$ cat config.mk
export PLATFORM = asap7
export DESIGN_NAME = clcg_sequencer_flat
export DESIGN_NICKNAME = d
export VERILOG_FILES = /design/src/rtl/clcg_sequencer_if.sv /design/src/rtl/clcg_sequencer.sv /design/src/flat_wrapper.sv
export SDC_FILE = /design/constraint.sdc
export NUM_CORES = 1
export LEC_CHECK = 0
export ABC_AREA = 1
export BUFFER_PORTS_ARGS = -buffer_cell BUFx2_ASAP7_75t_R
export CORE_UTILIZATION = 50
export CORNER = BC
export CTS_CLUSTER_SIZE = 24
export DETAILED_ROUTE_END_ITERATION = 12
export GPL_TIMING_DRIVEN = 0
export PLACE_DENSITY = 0.71
export SLEW_MARGIN = 15
export SYNTH_ARGS = -nofsm -noshare
export SYNTH_HDL_FRONTEND = slang
export SYNTH_SLANG_ARGS = --single-unit
$ cat constraint.sdc
# times in ps, capacitances in fF
create_clock -name clk1 -period 240 [get_ports clk1]
set_clock_uncertainty 15 [all_clocks]
set_input_delay 12 -clock clk1 [delete_from_list [all_inputs] [get_ports clk1]]
set_output_delay 12 -clock clk1 [all_outputs]
set_load 2 [all_outputs]
$ cat src/rtl/clcg_sequencer_if.sv
// Valid/ready word channel from the CLCG sequencer to its consumer.
interface clcg_sequencer_if #(
  parameter int unsigned OUT_W = 8
);
  logic [OUT_W-1:0] rnd_data;
  logic             rnd_valid;
  logic             rnd_ready;

  modport master (output rnd_data, output rnd_valid, input rnd_ready);
  modport slave  (input rnd_data, input rnd_valid, output rnd_ready);
endinterface

$ cat src/rtl/clcg_sequencer.sv
// Sequences two 4-bit LCG datapaths as a combined-LCG bit source and packs
// the comparison bits into words, MSB first, over a valid/ready channel.
module clcg_sequencer #(
  parameter int unsigned OUT_W  = 8,
  parameter int unsigned WARMUP = 4
) (
  input  logic       clk1,
  input  logic       rst,
  input  logic       go,
  input  logic       stop,
  input  logic [3:0] x1,
  input  logic [3:0] x2,
  output logic       lcg_clr,
  output logic       lcg_start,
  output logic       lcg_ph1,
  output logic       lcg_ph2,
  output logic       busy,
  clcg_sequencer_if.master rnd
);

  localparam int unsigned BCW = $clog2(OUT_W) + 1;
  localparam int unsigned WCW = $clog2(WARMUP + 1) + 1;

  typedef enum logic [2:0] {
    S_IDLE  = 3'd0,
    S_CLR   = 3'd1,
    S_SEED1 = 3'd2,
    S_SEED2 = 3'd3,
    S_PH1   = 3'd4,
    S_PH2   = 3'd5,
    S_CMP   = 3'd6,
    S_WAIT  = 3'd7
  } state_t;

  state_t           r_state;
  state_t           w_state_nxt;
  logic             r_clr;
  logic             r_start;
  logic             r_ph1;
  logic             r_ph2;
  logic             r_busy;
  logic             r_valid;
  logic [OUT_W-1:0] r_data;
  logic [OUT_W-1:0] r_pack;
  logic [BCW-1:0]   r_bitcnt;
  logic [WCW-1:0]   r_warm;
  logic             w_bit;
  logic             w_warming;
  logic             w_last;
  logic             w_abort;
  logic [OUT_W-1:0] w_word;

  assign w_bit     = (x1 > x2);
  assign w_warming = (r_warm < WCW'(WARMUP));
  assign w_last    = (r_bitcnt == BCW'(OUT_W - 1));
  assign w_abort   = stop && (r_state != S_IDLE);
  assign w_word    = r_pack | (OUT_W'(w_bit) << (BCW'(OUT_W - 1) - r_bitcnt));

  always_comb begin
    w_state_nxt = r_state;
    unique case (r_state)
      S_IDLE:  if (go && !stop) w_state_nxt = S_CLR;
      S_CLR:   w_state_nxt = S_SEED1;
      S_SEED1: w_state_nxt = S_SEED2;
      S_SEED2: w_state_nxt = S_PH1;
      S_PH1:   w_state_nxt = S_PH2;
      S_PH2:   w_state_nxt = S_CMP;
      S_CMP:   w_state_nxt = (!w_warming && w_last) ? S_WAIT : S_PH1;
      S_WAIT:  if (rnd.rnd_ready) w_state_nxt = S_PH1;
      default: w_state_nxt = S_IDLE;
    endcase
    if (w_abort) w_state_nxt = S_IDLE;
  end

  // Strobes are decoded from the next state so they are flop outputs yet
  // still line up with the state they belong to.
  always_ff @(posedge clk1 or negedge rst) begin
    if (!rst) begin
      r_state <= S_IDLE;
      r_clr   <= 1'b0;
      r_start <= 1'b0;
      r_ph1   <= 1'b0;
      r_ph2   <= 1'b0;
      r_busy  <= 1'b0;
      r_valid <= 1'b0;
    end else begin
      r_state <= w_state_nxt;
      r_clr   <= (w_state_nxt == S_CLR);
      r_start <= (w_state_nxt == S_SEED1) || (w_state_nxt == S_SEED2);
      r_ph1   <= (w_state_nxt == S_SEED1) || (w_state_nxt == S_PH1);
      r_ph2   <= (w_state_nxt == S_SEED2) || (w_state_nxt == S_PH2);
      r_busy  <= (w_state_nxt != S_IDLE);
      r_valid <= (w_state_nxt == S_WAIT);
    end
  end

  always_ff @(posedge clk1 or negedge rst) begin
    if (!rst) begin
      r_data   <= '0;
      r_pack   <= '0;
      r_bitcnt <= '0;
      r_warm   <= '0;
    end else if (w_abort || (r_state == S_CLR)) begin
      r_pack   <= '0;
      r_bitcnt <= '0;
      r_warm   <= '0;
    end else if (r_state == S_CMP) begin
      if (w_warming) begin
        r_warm <= r_warm + WCW'(1);
      end else if (w_last) begin
        r_data   <= w_word;
        r_pack   <= '0;
        r_bitcnt <= '0;
      end else begin
        r_pack   <= w_word;
        r_bitcnt <= r_bitcnt + BCW'(1);
      end
    end
  end

  assign lcg_clr       = r_clr;
  assign lcg_start     = r_start;
  assign lcg_ph1       = r_ph1;
  assign lcg_ph2       = r_ph2;
  assign busy          = r_busy;
  assign rnd.rnd_data  = r_data;
  assign rnd.rnd_valid = r_valid;

endmodule

$ cat src/flat_wrapper.sv
// flat-port wrapper written by rule: the top's interface ports become plain ports
module clcg_sequencer_flat 
#(
  parameter int unsigned OUT_W  = 8,
  parameter int unsigned WARMUP = 4
)
  (clk1, rst, go, stop, x1, x2, lcg_clr, lcg_start, lcg_ph1, lcg_ph2, busy, rnd_rnd_data, rnd_rnd_valid, rnd_rnd_ready);
  clcg_sequencer_if #(.OUT_W(OUT_W)) rnd_i ();
  input  logic clk1;
  input  logic rst;
  input  logic go;
  input  logic stop;
  input  logic [3:0] x1;
  input  logic [3:0] x2;
  output logic lcg_clr;
  output logic lcg_start;
  output logic lcg_ph1;
  output logic lcg_ph2;
  output logic busy;
  output wire logic [$bits(rnd_i.rnd_data)-1:0] rnd_rnd_data;
  output wire logic [$bits(rnd_i.rnd_valid)-1:0] rnd_rnd_valid;
  input wire logic [$bits(rnd_i.rnd_ready)-1:0] rnd_rnd_ready;
  assign rnd_rnd_data = rnd_i.rnd_data;
  assign rnd_rnd_valid = rnd_i.rnd_valid;
  assign rnd_i.rnd_ready = rnd_rnd_ready;
  clcg_sequencer #(.OUT_W(OUT_W), .WARMUP(WARMUP)) u_core (.clk1(clk1), .rst(rst), .go(go), .stop(stop), .x1(x1), .x2(x2), .lcg_clr(lcg_clr), .lcg_start(lcg_start), .lcg_ph1(lcg_ph1), .lcg_ph2(lcg_ph2), .busy(busy), .rnd(rnd_i));
endmodule
==> flow_summary.ini, run 1 <==
[run_status]
status = completed

[pwr]
ir_drop_v = 0.002610
p_total_w = 0.0004158
p_leak_nw = 15.49
power.density_nw_per_um2 = 12900

[critical_path]
crit_type = flop to flop
cpMaxStageDelayCell = DFFASRHQNx1
crit_chain = AND2x4, OAI21x1, INVx4, NOR2x2, BUFx12f, NOR2x2, AOI21x1
worst-endpoint-required_ps = 248
cp-start-kind = flop
cp.arrival_ps = 241
cpMostUsedCell = NOR2x2
critical-path-max-stage-delay_ps = 64
cp_max_fo = 10
endpoint_kind = flop

[cts]
cts_buffer_depth = 2
numCtsBuffers = 5
cts_setup_buffers = 0
h-tree-depth = 2
cts_tree = built
clock-sinks = 33
insertion_delay_ps = 38
clk_pin_slew_ps = 24
cts_root_buf = BUFx2

[timing]
worst_hold_slack_ps = 2.950
drv_slew = 0
worstMarginPinSlew_ps = 104.5
max_freq_mhz = 4304
hold_viol = 0
rsz0062_at_grt = no
setup_violations = 0
fin_setup_tns_ps = 0
slew_headroom_pct = 67.35
period_needed_ps = 232.3
finalCritPeriodShare_pct = 96.81

[run]
cap_violations = 0

[final_layout]
area_delta_synth_final_pct = 23.93
drive_above_1_share_pct = 27.80
final_common_cell = BUFx2
n_fill_cell = 310
nets = 271
n_antenna_cell = 0
final_cell_mix = BUFx2 (42), INVx1 (37), DFFASRHQNx1 (33), TIEHIx1 (33), AOI21x1 (26)

[die]
ios = 27
die_w_um = 9.212
num_rows = 26
start_util_pct = 51.59
die_area_um2 = 84.86
core_um2 = 50.42
die_h_um = 9.212

[synth]
ys_top_cells_by_area = DFFASRHQNx1 (48%), AOI21x1 (12%), NOR2x1 (7.1%)
synth.largest_area_cell = DFFASRHQNx1
synth_warnings = 1
syn-cell-area_um2 = 26.01
synth_seq_cells = 33
synth_cell_type_count = 29
yosysSeqAreaShare_pct = 48.09
avgSynthCellArea_um2 = 0.1421
synth_top_area_share_pct = 48.09
synthCells = 183

[placed_design]
port_buffers = 26
place_congestion = 0.5085
post-dp-hpwl_um = 284.2

[route]
drc = 0
wire_per_inst_um = 1.232
drt.antenna.violating_nets = 0
vias = 1662
drt_wl_total_um = 383
drtIter0Drc = 49
dr.pass1.iters = 3
avgViaCountPerCell = 5.344

[grt]
grtUsageTotal_pct = 6.188
grt_pass1_vias = 1552
grt_overflow_total = 0
grt_pass1_wl_um = 678
grt_max_degree = 34

[worst_hold_path]
holdCritPathClass = input port to flop
-- worst max-delay path: cells and delay by family, from the launching register on --
family                 cells  cell delay, ps
flip-flops                 1              64
AND/OR/NAND/NOR            3              54
AO/OA/AOI/OAI              2              41
buffers and inverters      2              36
-- power by group --
part | internal, W | total [W] | switching [W]
Combinational | 0.0000536 | 0.000148 | 0.0000941
Sequential | 0.000139 | 0.000145 | 0.00000539
Clock | 0.0000542 | 0.000123 | 0.0000691
-- per-layer routing --
layer  track usage (%)  vias to the layer above  wire length (µm)
M5               2.583                        0                14
M4               2.282                       20                29
M7                   0                        -                 0
M3               10.98                       66               181
M2               14.73                      897               157
M6                   0                        0                 0
M1                   -                      679                 -
-- final timing paths --
kind                       depth (start not counted)  slack (ps)              start                endpoint
max                                                7           8  u_core.r_state[2]  u_core.rnd.rnd_data[6]
min                                                5           3               stop        u_core.r_warm[1]
max reg2reg                                        7           8  u_core.r_state[2]  u_core.rnd.rnd_data[6]
min reg2reg                                        1          29   u_core.r_warm[1]        u_core.r_warm[1]
max in group asynchronous                          4         178                rst          u_core.lcg_ph2
min in group asynchronous                          4           8                rst      u_core.r_bitcnt[2]
-- registers in the layout, summed over array words and instances, names as in the netlist --
name and cells:
u_core.r_pack 8, u_core.rnd.rnd_data 8, u_core.r_bitcnt 4, u_core.r_warm 4, u_core.r_state 3, u_core.busy 1
u_core.lcg_clr 1, u_core.lcg_ph1 1, u_core.lcg_ph2 1, u_core.lcg_start 1, u_core.rnd.rnd_valid 1
-- layout make-up --
type / instances / area [µm²] / area share (%)
tap: 52 / 1.516 / 4.704
sequential: 33 / 12.51 / 38.81
inverter: 39 / 1.764 / 5.473
multi-input combinational: 107 / 11.20 / 34.74
clock buffer: 7 / 0.6124 / 1.900
tie: 33 / 1.443 / 4.478
buffer: 3 / 0.4957 / 1.538
clock inverter: 1 / 0.07290 / 0.2261
timing repair buffer: 36 / 2.624 / 8.141
-- timing repair --
item / 4_1_cts / 5_1_grt
resized for setup: 0 / 0
hold buffers: 10 / 0
endpoints found under the hold margin: 48 / 0
-- Yosys cell counts --
cell type,count
DFFASRHQNx1,33
AOI21x1,26
BUFx6f,1
NOR2x2,4
OA211x2,1
TIEHIx1,1
AND2x4,1
OAI21x1,5
AND2x2,9
AND3x2,1
NAND2x2,2
INVx1,37
INVx4,1
NOR2x1,21
OR5x1,1
BUFx3,1
AND4x1,1
NAND3x1,1
AOI22x1,1
OR4x1,2
NAND2x1,18
OA21x2,2
OR2x2,1
BUFx12f,1
MAJx2,1
INVx2,1
NOR3x2,1
AO21x1,3
AND3x1,5
-- cells by family after synthesis --
group	share of synthesized area, %
AO/OA/AOI/OAI	16.70
adder cells (fa/ha/maj)	0.5045
buffers and inverters	8.688
flip-flops	48.09
other	0.1682
AND/OR/NAND/NOR	25.84
-- per-stage QoR --
step                utilization, %  cell area [µm²]  std cells  setup slack [ps]
CTS                          63.94            32.24        311             11.15
global route                 63.94            32.24        311            0.8397
global placement             61.13            30.82        293             16.71
finish                       63.94            32.24        311             7.663
floorplan                        -            27.41        215             32.92
detailed placement           61.13            30.82        293             16.03
Note: power is estimated with default switching activity, not from simulation.
==> run 2, diff against run 1 <==
--- a/config.mk
+++ b/config.mk
@@ -7,12 +7,14 @@
 export LEC_CHECK = 0
 export ABC_AREA = 1
 export BUFFER_PORTS_ARGS = -buffer_cell BUFx2_ASAP7_75t_R
-export CORE_UTILIZATION = 50
+export CELL_PAD_IN_SITES_DETAIL_PLACEMENT = 1
+export CELL_PAD_IN_SITES_GLOBAL_PLACEMENT = 1
+export CORE_UTILIZATION = 46
 export CORNER = BC
 export CTS_CLUSTER_SIZE = 24
 export DETAILED_ROUTE_END_ITERATION = 12
 export GPL_TIMING_DRIVEN = 0
-export PLACE_DENSITY = 0.71
+export PLACE_DENSITY = 0.8
 export SLEW_MARGIN = 15
 export SYNTH_ARGS = -nofsm -noshare
 export SYNTH_HDL_FRONTEND = slang
==> run 2 against run 1 <==
Compared with the run above: die area rose by 6.8%; global-route usage rose by 0.29 points; power up 10%; setup slack better by 6.8 ps; core utilization decreased by 3.7 points; critical path depth unchanged; cell count is 1.3% higher; hold slack better by 1.9 ps; combinational power up 3%; first-iteration DRC count fell by 49%; wire length rose by 13%; via count is 0.36% lower.
==> flow_summary.ini, run 2 (synthesis results as in run 1) <==
[run_status]
status = completed

[route]
m4_length_um = 35
drt_wl_total_um = 434
drc = 0
avgViaCountPerCell = 5.257
wl_m3_um = 213
drt.antenna.violating_nets = 0
wl_m2_um = 172
wire_per_inst_um = 1.378
dr.pass1.iters = 2
drtIter0Drc = 25
vias = 1656

[die]
die_w_um = 9.519
core_um2 = 54.33
die_h_um = 9.519
die_area_um2 = 90.61
ios = 27
start_util_pct = 47.88
num_rows = 27

[critical_path]
endpoint_kind = flop
reg2regPathDepth = 7
cp_max_fo = 10
crit_chain = AND2x4, OAI21x1, INVx4, NOR2x2, BUFx12f, NOR2x2, AOI21x1
cp-start-kind = flop
cp.depth = 7
r2r_slack_ps = 14
critical-path-max-stage-delay_ps = 59
reg2reg_from = u_core.r_state[2]
cp.arrival_ps = 234
cpLargestDelayFamily = flip-flops
cpMaxStageDelayCell = DFFASRHQNx1
crit_type = flop to flop
rr_endpoint = u_core.rnd.rnd_data[6]
crit_start = u_core.r_state[2]
worst-endpoint-required_ps = 249
critPathBufInv = 2
cpMostUsedCell = NOR2x2

[pwr]
seq_power_share_pct = 31.5
p_sw_w = 0.0001704
internal_power_w = 0.0002883
p_leak_nw = 16.06
power.density_nw_per_um2 = 14010
ir_drop_v = 0.002672
pwr-share-comb_pct = 33.2
clockPowerShare_pct = 35.3
p_sw_share_pct = 37.15

[cts]
h-tree-depth = 2
cts_buffer_depth = 2
numCtsBuffers = 5
clock-sinks = 33
insertion_delay_ps = 37
cts_tree = built
cts_root_buf = BUFx2
clk_pin_slew_ps = 23

[grt]
use_m2_pct = 13.86
grt_use_m4_pct = 2.343
grt_max_degree = 34
grt_pass1_wl_um = 738
grt-busiest-layer = M2
grtUsageTotal_pct = 6.477
grt_overflow_total = 0
grt_pass1_vias = 1694
grt_use_m3_pct = 13.02

[final_layout]
stdcell_area_um2 = 32.73
final_common_cell = BUFx2
drive_above_1_share_pct = 28.35
n_antenna_cell = 0
final_cell_mix = BUFx2 (41), INVx1 (37), DFFASRHQNx1 (33), TIEHIx1 (33), AOI21x1 (26)
nets = 273
final_cells = 315
final_core_util_pct = 60.25
n_fill_cell = 429
area_delta_synth_final_pct = 25.84

[worst_hold_path]
holdCritStartpoint = stop
holdCritPathClass = input port to flop
min_to = u_core.r_warm[1]
hold_path_depth = 5

[timing]
setup_violations = 0
drv_slew = 0
rsz0062_at_grt = no
slew_headroom_pct = 67.54
setup_ws_ps = 14.47
finalCritPeriodShare_pct = 93.97
fin_setup_tns_ps = 0
worstMarginPinSlew_ps = 103.9
max_freq_mhz = 4434
hold_viol = 0
period_needed_ps = 225.5

[placed_design]
place_area_um2 = 30.88
post-dp-hpwl_um = 317.7
port_buffers = 26
place_congestion = 0.5198
post-place-ws_ps = 15.30
dpl.cell_count = 295

[run]
cap_violations = 0
run 2: power by group through the flow:
stage	combinational [W]	clock [W]	sequential (W)
after floorplan	0.000116	0	0.000149
after global placement	0.000142	0	0.000149
after detailed placement	0.000143	0	0.000149
after CTS	0.000149	0.000165	0.000145
after global routing	0.000160	0.000171	0.000145
final	0.000152	0.000162	0.000145
run 2: routing by layer:
| metal | part of all wire, % | vias up |
|---|---|---|
| M3 | 49 | 63 |
| M1 | - | 683 |
| M7 | 0 | - |
| M4 | 8.1 | 17 |
| M6 | 0 | 0 |
| M2 | 40 | 893 |
| M5 | 3.0 | 0 |
run 2: worst max path at each step:
| stage | to |
|---|---|
| 2_1_floorplan | u_core.rnd.rnd_data[5] |
| 3_3_place_gp | u_core.rnd.rnd_data[6] |
| 3_5_place_dp | u_core.rnd.rnd_data[6] |
| 4_1_cts | u_core.rnd.rnd_data[6] |
| 5_1_grt | u_core.rnd.rnd_data[6] |
| 6_report | u_core.rnd.rnd_data[6] |
run 2: repair_timing:
action | 4_1_cts | 5_1_grt
resized for setup | 0 | 0
setup buffers | 0 | 2
hold buffers | 10 | 0
endpoints found under the setup margin | 0 | 1
endpoints found under the hold margin | 48 | 0
run 2: worst register-to-register path: stages, from the launching register on:
cell and delay [ps]:
DFFASRHQNx1 59, AND2x4 24, OAI21x1 32, INVx4 17, NOR2x2 22, BUFx12f 22
NOR2x2 11, AOI21x1 9
run 2: layout make-up:
type	count	area [µm²]	share of cell area, %
Tap cell	54	1.575	4.811
Buffer	3	0.4957	1.514
Timing Repair Buffer	38	2.799	8.552
Inverter	39	1.764	5.390
Clock buffer	8	0.9477	2.895
Tie cell	33	1.443	4.410
Multi-Input combinational cell	107	11.20	34.21
Sequential cell	33	12.51	38.22
run 2: stage by stage:
step,hold WS (ps),power (W)
floorplan,-19.90,0.0002651
global placement,11.00,0.0002909
detailed placement,10.91,0.0002924
CTS,3.374,0.0004589
global route,4.475,0.0004768
finish,4.889,0.0004587
